===== src/rtl/axi4_lite_pkg.sv =====
// axi4_lite_pkg: AXI4-Lite response codes and command-master state encoding
package axi4_lite_pkg;
  localparam logic [1:0] RESP_OKAY   = 2'b00;
  localparam logic [1:0] RESP_SLVERR = 2'b10;
  typedef enum logic [2:0] {IDLE, WR, WR_B, RD_AR, RD_R, RSP} state_t;
endpackage


===== src/rtl/axi4_lite_cmd_master_if.sv =====
// axi4_lite_cmd_master_if: AXI4-Lite bus bundle between the command master and the register slaves
interface axi4_lite_cmd_master_if #(
  parameter int ADDR_W = 32,
  parameter int DATA_W = 32
);
  logic [ADDR_W-1:0] AWADDR;
  logic              AWVALID;
  logic              AWREADY;
  logic [DATA_W-1:0] WDATA;
  logic              WVALID;
  logic              WREADY;
  logic [1:0]        BRESP;
  logic              BVALID;
  logic              BREADY;
  logic [ADDR_W-1:0] ARADDR;
  logic              ARVALID;
  logic              ARREADY;
  logic [DATA_W-1:0] RDATA;
  logic [1:0]        RRESP;
  logic              RVALID;
  logic              RREADY;
  modport master (
    output AWADDR, AWVALID, WDATA, WVALID, BREADY, ARADDR, ARVALID, RREADY,
    input  AWREADY, WREADY, BRESP, BVALID, ARREADY, RDATA, RRESP, RVALID
  );
  modport slave (
    input  AWADDR, AWVALID, WDATA, WVALID, BREADY, ARADDR, ARVALID, RREADY,
    output AWREADY, WREADY, BRESP, BVALID, ARREADY, RDATA, RRESP, RVALID
  );
endinterface


===== src/rtl/axi4_lite_cmd_master.sv =====
// axi4_lite_cmd_master: turns one valid/ready command at a time into an AXI4-Lite read or write
module axi4_lite_cmd_master
  import axi4_lite_pkg::*;
#(
  parameter int              ADDR_W  = 32,
  parameter int              DATA_W  = 32,
  parameter logic [ADDR_W-1:0] ADDR_LO = 32'h80000000
) (
  input  logic              clk,
  input  logic              reset,
  input  logic              cmd_valid,
  output logic              cmd_ready,
  input  logic              cmd_write,
  input  logic [ADDR_W-1:0] cmd_addr,
  input  logic [DATA_W-1:0] cmd_wdata,
  output logic              rsp_valid,
  input  logic              rsp_ready,
  output logic              rsp_write,
  output logic [DATA_W-1:0] rsp_rdata,
  output logic [1:0]        rsp_resp,
  axi4_lite_cmd_master_if.master axi
);
  state_t state;
  logic   aw_done, w_done;
  logic   aw_fin, w_fin;
  assign aw_fin = aw_done | (axi.AWVALID & axi.AWREADY);
  assign w_fin  = w_done  | (axi.WVALID  & axi.WREADY);
  always_ff @(posedge clk or negedge reset) begin
    if (!reset) begin
      state       <= IDLE;
      cmd_ready   <= 1'b0;
      rsp_valid   <= 1'b0;
      rsp_write   <= 1'b0;
      rsp_rdata   <= '0;
      rsp_resp    <= RESP_OKAY;
      aw_done     <= 1'b0;
      w_done      <= 1'b0;
      axi.AWADDR  <= '0;
      axi.AWVALID <= 1'b0;
      axi.WDATA   <= '0;
      axi.WVALID  <= 1'b0;
      axi.BREADY  <= 1'b0;
      axi.ARADDR  <= '0;
      axi.ARVALID <= 1'b0;
      axi.RREADY  <= 1'b0;
    end else begin
      case (state)
        IDLE: begin
          if (cmd_valid && cmd_ready) begin
            cmd_ready <= 1'b0;
            rsp_write <= cmd_write;
            // illegal addresses are answered locally and never reach the bus
            if (cmd_addr[1:0] != 2'b00 || cmd_addr < ADDR_LO) begin
              state     <= RSP;
              rsp_valid <= 1'b1;
              rsp_resp  <= RESP_SLVERR;
              rsp_rdata <= '0;
            end else if (cmd_write) begin
              state       <= WR;
              axi.AWADDR  <= cmd_addr;
              axi.WDATA   <= cmd_wdata;
              axi.AWVALID <= 1'b1;
              axi.WVALID  <= 1'b1;
            end else begin
              state       <= RD_AR;
              axi.ARADDR  <= cmd_addr;
              axi.ARVALID <= 1'b1;
            end
          end else begin
            cmd_ready <= 1'b1;
          end
        end
        WR: begin
          axi.AWVALID <= axi.AWVALID & ~axi.AWREADY;
          axi.WVALID  <= axi.WVALID  & ~axi.WREADY;
          aw_done     <= aw_fin & ~w_fin;
          w_done      <= w_fin  & ~aw_fin;
          if (aw_fin && w_fin) begin
            state      <= WR_B;
            axi.BREADY <= 1'b1;
          end
        end
        WR_B: begin
          if (axi.BVALID) begin
            state      <= RSP;
            axi.BREADY <= 1'b0;
            rsp_valid  <= 1'b1;
            rsp_resp   <= axi.BRESP;
            rsp_rdata  <= '0;
          end
        end
        RD_AR: begin
          if (axi.ARREADY) begin
            state       <= RD_R;
            axi.ARVALID <= 1'b0;
            axi.RREADY  <= 1'b1;
          end
        end
        RD_R: begin
          if (axi.RVALID) begin
            state      <= RSP;
            axi.RREADY <= 1'b0;
            rsp_valid  <= 1'b1;
            rsp_resp   <= axi.RRESP;
            rsp_rdata  <= axi.RDATA;
          end
        end
        RSP: begin
          if (rsp_ready) begin
            state     <= IDLE;
            rsp_valid <= 1'b0;
            cmd_ready <= 1'b1;
          end
        end
        default: state <= IDLE;
      endcase
    end
  end
endmodule


===== src/flat_wrapper.sv =====
// flat-port wrapper written by rule: the top's interface ports become plain ports
module axi4_lite_cmd_master_flat import axi4_lite_pkg::*;
#(
  parameter int              ADDR_W  = 32,
  parameter int              DATA_W  = 32,
  parameter logic [ADDR_W-1:0] ADDR_LO = 32'h80000000
)
  (clk, reset, cmd_valid, cmd_ready, cmd_write, cmd_addr, cmd_wdata, rsp_valid, rsp_ready, rsp_write, rsp_rdata, rsp_resp, axi_AWADDR, axi_AWVALID, axi_WDATA, axi_WVALID, axi_BREADY, axi_ARADDR, axi_ARVALID, axi_RREADY, axi_AWREADY, axi_WREADY, axi_BRESP, axi_BVALID, axi_ARREADY, axi_RDATA, axi_RRESP, axi_RVALID);
  axi4_lite_cmd_master_if #(.ADDR_W(ADDR_W), .DATA_W(DATA_W)) axi_i ();
  input  logic clk;
  input  logic reset;
  input  logic cmd_valid;
  output logic cmd_ready;
  input  logic cmd_write;
  input  logic [ADDR_W-1:0] cmd_addr;
  input  logic [DATA_W-1:0] cmd_wdata;
  output logic rsp_valid;
  input  logic rsp_ready;
  output logic rsp_write;
  output logic [DATA_W-1:0] rsp_rdata;
  output logic [1:0] rsp_resp;
  output wire logic [$bits(axi_i.AWADDR)-1:0] axi_AWADDR;
  output wire logic [$bits(axi_i.AWVALID)-1:0] axi_AWVALID;
  output wire logic [$bits(axi_i.WDATA)-1:0] axi_WDATA;
  output wire logic [$bits(axi_i.WVALID)-1:0] axi_WVALID;
  output wire logic [$bits(axi_i.BREADY)-1:0] axi_BREADY;
  output wire logic [$bits(axi_i.ARADDR)-1:0] axi_ARADDR;
  output wire logic [$bits(axi_i.ARVALID)-1:0] axi_ARVALID;
  output wire logic [$bits(axi_i.RREADY)-1:0] axi_RREADY;
  input wire logic [$bits(axi_i.AWREADY)-1:0] axi_AWREADY;
  input wire logic [$bits(axi_i.WREADY)-1:0] axi_WREADY;
  input wire logic [$bits(axi_i.BRESP)-1:0] axi_BRESP;
  input wire logic [$bits(axi_i.BVALID)-1:0] axi_BVALID;
  input wire logic [$bits(axi_i.ARREADY)-1:0] axi_ARREADY;
  input wire logic [$bits(axi_i.RDATA)-1:0] axi_RDATA;
  input wire logic [$bits(axi_i.RRESP)-1:0] axi_RRESP;
  input wire logic [$bits(axi_i.RVALID)-1:0] axi_RVALID;
  assign axi_AWADDR = axi_i.AWADDR;
  assign axi_AWVALID = axi_i.AWVALID;
  assign axi_WDATA = axi_i.WDATA;
  assign axi_WVALID = axi_i.WVALID;
  assign axi_BREADY = axi_i.BREADY;
  assign axi_ARADDR = axi_i.ARADDR;
  assign axi_ARVALID = axi_i.ARVALID;
  assign axi_RREADY = axi_i.RREADY;
  assign axi_i.AWREADY = axi_AWREADY;
  assign axi_i.WREADY = axi_WREADY;
  assign axi_i.BRESP = axi_BRESP;
  assign axi_i.BVALID = axi_BVALID;
  assign axi_i.ARREADY = axi_ARREADY;
  assign axi_i.RDATA = axi_RDATA;
  assign axi_i.RRESP = axi_RRESP;
  assign axi_i.RVALID = axi_RVALID;
  axi4_lite_cmd_master #(.ADDR_W(ADDR_W), .DATA_W(DATA_W), .ADDR_LO(ADDR_LO)) u_core (.clk(clk), .reset(reset), .cmd_valid(cmd_valid), .cmd_ready(cmd_ready), .cmd_write(cmd_write), .cmd_addr(cmd_addr), .cmd_wdata(cmd_wdata), .rsp_valid(rsp_valid), .rsp_ready(rsp_ready), .rsp_write(rsp_write), .rsp_rdata(rsp_rdata), .rsp_resp(rsp_resp), .axi(axi_i));
endmodule

===== config.mk =====
export PLATFORM = asap7
export DESIGN_NAME = axi4_lite_cmd_master_flat
export DESIGN_NICKNAME = d
export VERILOG_FILES = /design/src/rtl/axi4_lite_pkg.sv /design/src/rtl/axi4_lite_cmd_master_if.sv /design/src/rtl/axi4_lite_cmd_master.sv /design/src/flat_wrapper.sv
export SDC_FILE = /design/constraint.sdc
export NUM_CORES = 1
export LEC_CHECK = 0
export BUFFER_PORTS_ARGS = -buffer_cell BUFx3_ASAP7_75t_R
export CORE_MARGIN = 1.5
export CORE_UTILIZATION = 30
export CORNER = TC
export DETAILED_ROUTE_END_ITERATION = 10
export GPL_TIMING_DRIVEN = 0
export MAX_ROUTING_LAYER = M5
export PLACE_DENSITY = 0.57
export SLEW_MARGIN = 20
export SYNTH_ARGS = -nofsm -noshare
export SYNTH_HDL_FRONTEND = slang
export SYNTH_SLANG_ARGS = --single-unit

===== constraint.sdc =====
# times in ps, capacitances in fF
create_clock -name clk -period 323 [get_ports clk]
set_input_delay 32.3 -clock clk [delete_from_list [all_inputs] [get_ports clk]]
set_output_delay 32.3 -clock clk [all_outputs]
set_load 1 [all_outputs]

==> results of run 1 <==
## cells in the final DEF, fill, tap and decap left out, types with 20 or more instances in the layout
cell type | synthesis | routed
NOR2x1_ASAP7_75t_R | 97 | 97
BUFx3_ASAP7_75t_R | 7 | 253
INVx1_ASAP7_75t_R | 148 | 148
AO22x2_ASAP7_75t_R | 20 | 20
AO21x2_ASAP7_75t_R | 29 | 29
AO21x1_ASAP7_75t_R | 74 | 74
TIEHIx1_ASAP7_75t_R | 1 | 143
DFFASRHQNx1_ASAP7_75t_R | 143 | 143
BUFx10_ASAP7_75t_R | 0 | 22
BUFx2_ASAP7_75t_R | 9 | 294
## area by class of cell
class	count	area (um^2)	area share
clock inverters	2	0.146	0.000956
repair buffers	535	43.8	0.287
tie cells	143	6.25	0.0410
plain buffers	30	3.54	0.0232
flip-flops and latches	143	54.2	0.356
clock buffers	27	5.19	0.0340
inverters	149	6.55	0.0429
multi-input cells	294	29.1	0.191
well taps	128	3.73	0.0245
## power breakdown
group          internal, uW  switching, uW
Sequential              807            123
Combinational           683            471
Clock                   329            198
Total                  1820            792
## cells by family (layout without fill, tap and decap cells)
group,Yosys count,in the layout,share of synthesized area
buf+inv,179,743,0.108
other cells,1,143,0.000468
flops,143,143,0.580
compound gates,158,158,0.180
simple gates,136,136,0.131
## how the worst max path moves through the flow
stage	slack, ps	startpoint	to
detailed placement	23	u_core.state[2]	u_core.rsp_rdata[26]
global route	6	u_core.cmd_ready	u_core.axi.AWADDR[11]
global placement	24	u_core.state[2]	u_core.rsp_rdata[14]
floorplan	59	u_core.state[2]	u_core.rsp_rdata[23]
finish	18	u_core.cmd_ready	u_core.axi.AWADDR[11]
CTS	4	u_core.state[2]	u_core.rsp_rdata[21]
## state kept, by name, summed over array words and instances (netlist names), 2 cells and up
| register | flops |
|---|---|
| u_core.axi.ARADDR | 32 |
| u_core.rsp_resp | 2 |
| u_core.axi.AWADDR | 32 |
| u_core.state | 3 |
| u_core.axi.WDATA | 32 |
| u_core.rsp_rdata | 32 |
## tightest hold or removal path, stage by stage
cell	delay [ps]
BUFx2_ASAP7_75t_R	15
BUFx3_ASAP7_75t_R	16
BUFx2_ASAP7_75t_R	18
AO21x1_ASAP7_75t_R	20
## metal layers
metal / vias to the layer above / global-route usage
M1: 3162 / -
M2: 4266 / 0.160
M3: 470 / 0.147
M4: 169 / 0.0303
M5: 0 / 0.0337
M6: 0 / -
M7: - / -
## timing repair
action / 4_1_cts / 5_1_grt
hold buffers: 234 / 50
hold endpoints to repair: 180 / 45
setup buffers: 0 / 1
setup endpoints to repair: 0 / 20
## stage by stage
stage | power, uW | area (um^2) | utilization
global route | 2710 | 152 | 0.501
global placement | 1950 | 125 | 0.411
finish | 2610 | 152 | 0.501
floorplan | 1530 | 99.6 | -
detailed placement | 1960 | 126 | 0.415
CTS | 2610 | 149 | 0.489
==> out/qor.log, run 1 <==
INFO  setup_path     worst_ep_arrival_time=371ps
INFO  setup_path     timing.critical_path.to_type=register
INFO  grt            total_gr_overflow=0
INFO  floorplan      core.rowCount=64
INFO  clock_network  clock_tree.root_cell=BUFx4_ASAP7_75t_R
INFO  setup_path     critPathBufInv=5
INFO  setup_path     rr_endpoint=u_core.axi.AWADDR[11]
INFO  pwr            power_per_cell_area=17100nW/um^2
INFO  setup_path     critPathMaxStageDelay=72ps
INFO  timing         fin_hold_ws=3.37ps
INFO  setup_path     top_fanout_value_on_the_critical_path=10
INFO  timing         worst_slew_pin_slew=99.9ps
INFO  timing         setup_slack=17.6ps
INFO  setup_path     r2r_cells=8
INFO  synth          most_numerous_cell_in_the_yosys_netlist=INVx1_ASAP7_75t_R
INFO  timing         layout_worst_path_cycle_share=0.946
INFO  layout         fin_cells=1451
INFO  layout         fillCellCount=1569
INFO  grt            grt_first_pass_wirelength=4.07mm
INFO  route          m4WireLength=235um
INFO  route          dr.first_iter.drc_count=106
INFO  setup_path     cp_delay_by_family_top=buffers and inverters
INFO  grt            pin_count_of_the_biggest_net_entering_global_routing=53
INFO  clock_network  cts.sink_count=143
INFO  route          wl_m2=988um
INFO  pwr            total_leakage_power=0.128uW
INFO  layout         diodes=0
INFO  timing         max_clock_freq=3270MHz
INFO  timing         setup_total_negative_slack=0ps
INFO  setup_path     crit_path_start_kind=register
INFO  clock_network  clk_pin_slew_worst_paths=15ps
INFO  timing         hold_violations=0
INFO  synth          syn-cell-area=93.4um^2
INFO  placement      pre_cts_setup_slack=22.9ps
INFO  synth          synth_commonest_cells=INVx1_ASAP7_75t_R (148), DFFASRHQNx1_ASAP7_75t_R (143), NOR2x1_ASAP7_75t_R (97)
INFO  synth          synth.avg_cell_area=0.151um^2
INFO  layout         area_growth_syn_to_layout=63.3%
INFO  layout         nets=1423
INFO  setup_path     path_depth=8
INFO  placement      globalplace.congestion=0.574
INFO  hold_path      hold_path.startpoint=cmd_addr[20]
INFO  layout         post_route_cells_drive_above_1_share=0.504
INFO  setup_path     timing.rr.start=u_core.cmd_ready
INFO  synth          netlist_instances=617
INFO  route          drt_total_wl=2.67mm
INFO  floorplan      dieArea=426um^2
INFO  timing         final_period_minus_worst_setup_slack=305ps
INFO  timing         finClkSkew=5.12ps
INFO  floorplan      height_of_the_chip=20.6um
INFO  route          final_routed_wire_length_divided_by_cell_count=1.84um
INFO  setup_path     crit_type=register to register
INFO  synth          yosysWarningCount=1
INFO  route          topRoutingLayerUsed=M5
INFO  timing         timing.slew.headroom=0.688
INFO  pwr            vdd_ir_drop_max=0.00455V
INFO  synth          synth.top_cell.area_share=0.580
INFO  synth          synth_seq_cells=143
INFO  clock_network  tritoncts_clock_tree=built
INFO  setup_path     timing.critical_path.cells=INVx3, AND2x2, AND4x1, BUFx6f, BUFx12f, BUFx4f, AO21x1, BUFx2
INFO  synth          synth_top_area_cell=DFFASRHQNx1_ASAP7_75t_R
INFO  placement      port-buffer-count=247
INFO  synth          yosys.cell_types.count=35
INFO  clock_network  cts_made_buffers=17
INFO  floorplan      num_io_pins=248
INFO  hold_path      timing.hold.worst.class=primary input to register
INFO  setup_path     cp_slowest_cell=DFFASRHQNx1_ASAP7_75t_R
INFO  synth          synth_area_leaders=DFFASRHQNx1_ASAP7_75t_R (58%), NOR2x1_ASAP7_75t_R (9.1%), AO21x1_ASAP7_75t_R (6.9%)
INFO  hold_path      hold-path-cell-count=4
INFO  floorplan      chipWidth=20.6um
INFO  route          routed-via-count=8067
INFO  route          remaining_drc_errors=0
INFO  clock_network  cts_resized=0
INFO  route          viasPerCell=5.56
INFO  status         run_status=complete, no violations
INFO  timing         final_max_slew_viol_count=0
INFO  timing         grt_setup_unrepaired=false
INFO  placement      dp.cells=1137
INFO  route          detailedRoute.firstPassIterationCount=3
INFO  floorplan      initial_utilization=0.307
INFO  flow_run       drv_cap=0
INFO  clock_network  clk_path_buf_depth=2
INFO  synth          synth_top_flop_cell=DFFASRHQNx1_ASAP7_75t_R
INFO  synth          asyncSetResetFlopFracSynth=1.00
INFO  hold_path      hold-path-endpoint=u_core.axi.AWADDR[20]
INFO  route          m3WireLength=1.28mm
INFO  grt            grt_util_all_layers=0.0981
INFO  grt            number_of_global_route_vias_before_repair=7770
INFO  timing         finalSetupViolCount=0
INFO  synth          sequential_element_share_of_the_synthesized_area=0.580
INFO  clock_network  clock_latency=84ps
INFO  placement      dp_hpwl=1.90mm
INFO  clock_network  clock_tree.htree_level_count=4
INFO  setup_path     cp.required=389ps
INFO  setup_path     worst_setup_slack_for_register_to_register_paths=18ps
INFO  route          postRouteAntennaNets=0
INFO  floorplan      core_area=304um^2
Power figures use the tool's default switching activity.
==> inputs of run 2 (changes only) <==
==> constraint.sdc (replaced) <==
# times in ps, capacitances in fF
create_clock -name clk -period 323 [get_ports clk]
set_input_delay 16.15 -clock clk [delete_from_list [all_inputs] [get_ports clk]]
set_output_delay 16.15 -clock clk [all_outputs]
set_load 1 [all_outputs]
==> run 2 against run 1 <==
  * Worst setup slack got worse by 1.3 ps
  * Fmax fell by 0.44%
  * Die area is the same
  * Largest power group unchanged
  * Critical endpoint is now u_core.axi.AWADDR[9]
  * Worst hold slack improved by 0.084 ps
  * Critical path depth is the same
  * Sequential share of layout area fell by 1.7 points
==> out/qor.log, run 2 (synthesis results as in run 1) <==
INFO  status         run_status=complete, no violations
INFO  pwr            power.internal=1870uW [+3.0%]
INFO  setup_path     critPathBufInv=5 [unchanged]
INFO  setup_path     cp_delay_by_family_top=buffers and inverters
INFO  timing         fin_hold_ws=3.46ps [+0.0844 ps]
INFO  timing         layout_worst_path_cycle_share=0.950 [+0.00414]
INFO  timing         hold_violations=0 [unchanged]
INFO  flow_run       drv_cap=0 [unchanged]
INFO  layout         layout.cells.most_common_list=BUFx2_ASAP7_75t_R (400), BUFx3_ASAP7_75t_R (253), INVx1_ASAP7_75t_R (148)
INFO  setup_path     timing.critical_path.cells=INVx3, AND2x2, AND4x1, BUFx6f, BUFx12f, BUFx4f, AO21x1, BUFx2
INFO  floorplan      chipWidth=20.6um [unchanged]
INFO  hold_path      hold-path-cell-count=5 [+1]
INFO  route          dr.first_iter.drc_count=116 [+9.4%]
INFO  clock_network  cts_resized=0 [unchanged]
INFO  layout         final_area=160um^2 [+5.1%]
INFO  clock_network  clock_tree.root_cell=BUFx4_ASAP7_75t_R
INFO  clock_network  clk_pin_slew_worst_paths=15ps [about the same]
INFO  setup_path     timing.critical_path.to_type=register
INFO  clock_network  cts.sink_count=143 [unchanged]
INFO  route          detailedRoute.firstPassIterationCount=4 [+1]
INFO  timing         final_max_slew_viol_count=0 [unchanged]
INFO  floorplan      num_io_pins=248 [unchanged]
INFO  setup_path     critPathMaxStageDelay=72ps [about the same]
INFO  timing         timing.slew.headroom=0.258 [-0.430]
INFO  pwr            power_frac_comb=0.457 [+0.015]
INFO  hold_path      timing.hold.worst.class=primary input to register
INFO  timing         final_period_minus_worst_setup_slack=307ps [+1.34 ps]
INFO  pwr            power_per_cell_area=16800nW/um^2 [-2.1%]
INFO  grt            grt_util_all_layers=0.0986 [+0.000478]
INFO  clock_network  tritoncts_clock_tree=built
INFO  layout         diodes=0 [unchanged]
INFO  floorplan      initial_utilization=0.307 [unchanged]
INFO  grt            grt_first_pass_wirelength=4.10mm [+0.56%]
INFO  layout         area_growth_syn_to_layout=71.5%
INFO  route          final_routed_wire_length_divided_by_cell_count=1.78um [-3.3%]
INFO  setup_path     top_fanout_value_on_the_critical_path=10 [unchanged]
INFO  pwr            p_total=2680uW [+2.8%]
INFO  clock_network  cts_made_buffers=17 [unchanged]
INFO  placement      port-buffer-count=247 [unchanged]
INFO  timing         worst_slew_pin_slew=238ps [+138 ps]
INFO  pwr            vdd_ir_drop_max=0.00462V [+1.6%]
INFO  clock_network  clock_tree.htree_level_count=4 [unchanged]
INFO  timing         grt_setup_unrepaired=false
INFO  setup_path     cp.required=387ps [-2 ps]
INFO  setup_path     r2r_cells=8 [unchanged]
INFO  pwr            netSwitchingFraction=0.302 [-0.00100]
INFO  floorplan      core_area=304um^2 [unchanged]
INFO  pwr            share_seq_of_total_power=0.347 [-0.009]
INFO  grt            total_gr_overflow=0 [unchanged]
INFO  route          routed-via-count=8524 [+5.7%]
INFO  route          drt_total_wl=2.77mm [+3.7%]
INFO  setup_path     crit_path_start_kind=register
INFO  timing         finClkSkew=4.95ps [-0.170 ps]
INFO  grt            number_of_global_route_vias_before_repair=7768 [-0.026%]
INFO  pwr            total_leakage_power=0.136uW [+6.7%]
INFO  timing         max_clock_freq=3260MHz [-0.44%]
INFO  grt            pin_count_of_the_biggest_net_entering_global_routing=53 [unchanged]
INFO  timing         setup_total_negative_slack=0ps [unchanged]
INFO  route          postRouteAntennaNets=0 [unchanged]
INFO  placement      placed_area=126um^2 [unchanged]
INFO  timing         finalSetupViolCount=0 [unchanged]
INFO  setup_path     worst_ep_arrival_time=370ps [about the same]
INFO  placement      globalplace.congestion=0.574 [unchanged]
INFO  pwr            switchingPower=812uW [+2.5%]
INFO  layout         nets=1529 [+7.4%]
INFO  pwr            part_of_the_total_power_dissipated_in_the_clock_network=0.196 [-0.006]
INFO  floorplan      dieArea=426um^2 [unchanged]
INFO  setup_path     path_depth=8 [unchanged]
INFO  route          viasPerCell=5.47 [-1.5%]
INFO  route          remaining_drc_errors=0 [unchanged]
INFO  layout         post_route_cells_drive_above_1_share=0.541 [+0.0368]
INFO  setup_path     crit_type=register to register
INFO  floorplan      core.rowCount=64 [unchanged]
INFO  floorplan      height_of_the_chip=20.6um [unchanged]
INFO  clock_network  clock_latency=84ps [about the same]
INFO  clock_network  clk_path_buf_depth=2 [unchanged]
INFO  placement      dp_hpwl=1.90mm [unchanged]
INFO  setup_path     cp_slowest_cell=DFFASRHQNx1_ASAP7_75t_R
INFO  layout         final_common_cell=BUFx2_ASAP7_75t_R
[run 2: timing repair]
action                                  4_1_cts  5_1_grt
hold endpoints to repair                    279      108
hold buffers                                235      155
setup buffers                                 0        1
endpoints found under the setup margin        0       20
[run 2: power groups by stage]
stage	Combinational, uW	Sequential (uW)	Clock, uW
6_report	1230	931	527
5_1_grt	1290	943	550
4_1_cts	1170	933	536
3_5_place_dp	1020	942	0
3_3_place_gp	1010	943	0
2_1_floorplan	602	928	0
[run 2: area by class of cell]
| cell class | instances | area, um^2 |
|---|---|---|
| plain buffers | 30 | 3.54 |
| fillers | 1552 | 144 |
| well taps | 128 | 3.73 |
| repair buffers | 641 | 51.5 |
| tie cells | 143 | 6.25 |
| clock inverters | 2 | 0.146 |
| clock buffers | 27 | 5.19 |
| multi-input cells | 294 | 29.1 |
| inverters | 149 | 6.55 |
| flip-flops and latches | 143 | 54.2 |
[run 2: path summary, 6_finish.rpt]
kind,from,slack (ps),endpoint
setup / recovery,u_core.cmd_ready,16,u_core.axi.AWADDR[9]
hold / removal,cmd_addr[0],3,u_core.state[2]
setup reg to reg,u_core.cmd_ready,16,u_core.axi.AWADDR[9]
hold reg to reg,u_core.axi.RREADY,59,u_core.axi.RREADY
max in group asynchronous,reset,206,u_core.axi.AWADDR[4]
min in group asynchronous,reset,6,u_core.rsp_rdata[13]
[run 2: per-layer routing]
| layer | vias to the layer above | global-route usage | wire (um) |
|---|---|---|---|
| M7 | - | - | 0 |
| M6 | 0 | - | 0 |
| M5 | 0 | 0.0334 | 170 |
| M4 | 166 | 0.0315 | 242 |
| M3 | 492 | 0.148 | 1350 |
| M2 | 4492 | 0.160 | 1010 |
| M1 | 3374 | - | - |
[run 2: per-stage QoR]
stage                util  instances  worst slack [ps]
finish              0.527       1557              16.3
global route        0.527       1557              4.84
CTS                 0.489       1401              4.02
detailed placement  0.415       1137              22.9
global placement    0.411       1134              24.1
floorplan               -        759              58.8
[run 2: tightest hold or removal path, delay by kind of cell]
| family | cells | cell delay (ps) |
|---|---|---|
| simple gates | 2 | 36 |
| compound gates | 2 | 34 |
| buf+inv | 1 | 15 |
==> inputs of run 3 (changes only) <==
- RECOVER_POWER: default -> 50
==> run 3 against run 2 <==
  * Worst hold slack is essentially flat
  * First-iteration DRC count down 8.6%
  * Count of clock-buffer cells in the layout did not move
  * Power is 1.3% lower
  * Sequential power about the same
  * Core utilization down 0.51 points
  * Via count about the same
  * Die area did not move
  * Wire length rose by 0.36%
  * Non-clock buffer count is the same
  * Critical path depth unchanged
  * Critical endpoint unchanged
==> out/qor.log, run 3 (synthesis results as in run 1) <==
INFO  layout         final_common_cell=BUFx2_ASAP7_75t_R
INFO  layout         nets=1529 [unchanged]
INFO  timing         timing.slew.headroom=0.206 [-0.0515]
INFO  floorplan      num_io_pins=248 [unchanged]
INFO  clock_network  cts_resized=0 [unchanged]
INFO  clock_network  clock_tree.root_cell=BUFx4_ASAP7_75t_R
INFO  route          final_routed_wire_length_divided_by_cell_count=1.79um [+0.36%]
INFO  hold_path      timing.hold.worst.class=primary input to register
INFO  floorplan      height_of_the_chip=20.6um [unchanged]
INFO  clock_network  clk_pin_slew_worst_paths=16ps [about the same]
INFO  status         run_status=complete, no violations
INFO  pwr            vdd_ir_drop_max=0.00456V [-1.2%]
INFO  timing         worst_slew_pin_slew=254ps [+16.5 ps]
INFO  setup_path     critPathMaxStageDelay=72ps [about the same]
INFO  clock_network  clk_path_buf_depth=2 [unchanged]
INFO  placement      globalplace.congestion=0.574 [unchanged]
INFO  floorplan      initial_utilization=0.307 [unchanged]
INFO  clock_network  cts_made_buffers=17 [unchanged]
INFO  layout         layout.cells.most_common_list=BUFx2_ASAP7_75t_R (457), BUFx3_ASAP7_75t_R (198), INVx1_ASAP7_75t_R (148)
INFO  grt            grt_first_pass_wirelength=4.10mm [unchanged]
INFO  pwr            netSwitchingFraction=0.305 [+0.00284]
INFO  route          drt_total_wl=2.78mm [+0.36%]
INFO  setup_path     cp.required=387ps [about the same]
INFO  floorplan      dieArea=426um^2 [unchanged]
INFO  layout         diodes=0 [unchanged]
INFO  placement      dp_hpwl=1.90mm [unchanged]
INFO  setup_path     timing.critical_path.to_type=register
INFO  timing         finClkSkew=4.87ps [-0.0772 ps]
INFO  timing         final_period_minus_worst_setup_slack=306ps [-0.645 ps]
INFO  timing         finalSetupViolCount=0 [unchanged]
INFO  timing         max_clock_freq=3270MHz [+0.21%]
INFO  timing         setup_slack=16.9ps [+0.645 ps]
INFO  setup_path     crit_path_start_kind=register
INFO  route          postRouteAntennaNets=0 [unchanged]
INFO  route          remaining_drc_errors=0 [unchanged]
INFO  pwr            total_leakage_power=0.132uW [-2.9%]
INFO  pwr            power_frac_comb=0.449 [-0.008]
INFO  pwr            power_per_cell_area=16700nW/um^2 [-0.38%]
INFO  setup_path     cp_delay_by_family_top=buffers and inverters
INFO  timing         setup_total_negative_slack=0ps [unchanged]
INFO  placement      port-buffer-count=247 [unchanged]
INFO  pwr            share_seq_of_total_power=0.352 [+0.005]
INFO  setup_path     critPathBufInv=5 [unchanged]
INFO  pwr            power.internal=1840uW [-1.7%]
INFO  placement      pre_cts_setup_slack=22.9ps [unchanged]
INFO  clock_network  cts.sink_count=143 [unchanged]
INFO  timing         hold_violations=0 [unchanged]
INFO  layout         area_growth_syn_to_layout=69.9%
INFO  flow_run       drv_cap=0 [unchanged]
INFO  grt            total_gr_overflow=0 [unchanged]
INFO  route          detailedRoute.firstPassIterationCount=4 [unchanged]
INFO  timing         final_max_slew_viol_count=0 [unchanged]
INFO  route          dr.first_iter.drc_count=106 [-8.6%]
INFO  floorplan      core_area=304um^2 [unchanged]
INFO  pwr            part_of_the_total_power_dissipated_in_the_clock_network=0.199 [+0.003]
INFO  setup_path     top_fanout_value_on_the_critical_path=10 [unchanged]
INFO  layout         post_route_cells_drive_above_1_share=0.541 [unchanged]
INFO  grt            grt_util_all_layers=0.0986 [unchanged]
INFO  setup_path     crit_type=register to register
INFO  route          routed-via-count=8525 [+0.012%]
INFO  timing         layout_worst_path_cycle_share=0.948 [-0.00200]
INFO  clock_network  clock_tree.htree_level_count=4 [unchanged]
INFO  setup_path     worst_ep_arrival_time=370ps [about the same]
INFO  setup_path     timing.critical_path.cells=INVx3, AND2x2, AND4x1, BUFx6f, BUFx12f, BUFx4f, AO21x1, BUFx2
INFO  grt            number_of_global_route_vias_before_repair=7768 [unchanged]
INFO  floorplan      core.rowCount=64 [unchanged]
INFO  timing         grt_setup_unrepaired=false
INFO  pwr            switchingPower=809uW [-0.41%]
INFO  grt            pin_count_of_the_biggest_net_entering_global_routing=53 [unchanged]
INFO  setup_path     cp_slowest_cell=DFFASRHQNx1_ASAP7_75t_R
INFO  clock_network  clock_latency=84ps [about the same]
INFO  floorplan      chipWidth=20.6um [unchanged]
INFO  route          viasPerCell=5.48 [about the same]
INFO  clock_network  tritoncts_clock_tree=built
-- run 3: worst min-delay path, delay by kind of cell --
family	cells	cell delay, ps
buffers and inverters	4	66
AO/OA/AOI/OAI	1	19
-- run 3: final timing paths --
kind                                         from                    to  slack [ps]  cells after the start
max in group asynchronous                   reset  u_core.axi.AWADDR[9]         203                      5
worst min register to register  u_core.axi.RREADY     u_core.axi.RREADY          59                      1
worst max-delay path             u_core.cmd_ready  u_core.axi.AWADDR[9]          17                      8
worst max register to register   u_core.cmd_ready  u_core.axi.AWADDR[9]          17                      8
min in group asynchronous                   reset  u_core.rsp_rdata[19]          43                      5
worst min-delay path                cmd_wdata[14]  u_core.axi.WDATA[14]           3                      5
-- run 3: layer usage --
layer  wire length [um]  share of wire  up-vias  global-route usage
M2                 1010           0.36     4483               0.160
M5                  166          0.060        0              0.0334
M1                    -              -     3374                   -
M6                    0              0        0                   -
M7                    0              0        -                   -
M4                  246          0.088      170              0.0315
M3                 1350           0.49      498               0.148
-- run 3: cell type report --
| class | instances | area [um^2] |
|---|---|---|
| Fill cell | 1588 | 146 |
| Inverter | 149 | 6.55 |
| Tie cell | 143 | 6.25 |
| Buffer | 30 | 3.54 |
| Clock buffer | 27 | 5.19 |
| Tap cell | 128 | 3.73 |
| Sequential cell | 143 | 54.2 |
| Multi-Input combinational cell | 294 | 29.1 |
| Timing Repair Buffer | 641 | 50.0 |
| Clock inverter | 2 | 0.146 |
-- run 3: what timing repair did --
action	CTS	global route
endpoints found under the hold margin	279	108
setup endpoints to repair	0	20
hold buffers	235	155
setup buffers	0	1
-- run 3: per-stage QoR --
| step | utilization | instances | cell area, um^2 | hold WS, ps | power [uW] |
|---|---|---|---|---|---|
| finish | 0.522 | 1557 | 159 | 3.45 | 2650 |
| global route | 0.522 | 1557 | 159 | -0.391 | 2750 |
| CTS | 0.489 | 1401 | 149 | -50.2 | 2640 |
| detailed placement | 0.415 | 1137 | 126 | 38.0 | 1960 |
| global placement | 0.411 | 1134 | 125 | 37.9 | 1950 |
| floorplan | - | 759 | 99.6 | -5.01 | 1530 |
-- run 3: power groups by stage --
| stage | clock network (uW) | logic (uW) | registers [uW] |
|---|---|---|---|
| after floorplan | 0 | 602 | 928 |
| after global placement | 0 | 1010 | 943 |
| after detailed placement | 0 | 1020 | 942 |
| after CTS | 536 | 1170 | 933 |
| after global routing | 550 | 1260 | 944 |
| final | 527 | 1190 | 931 |
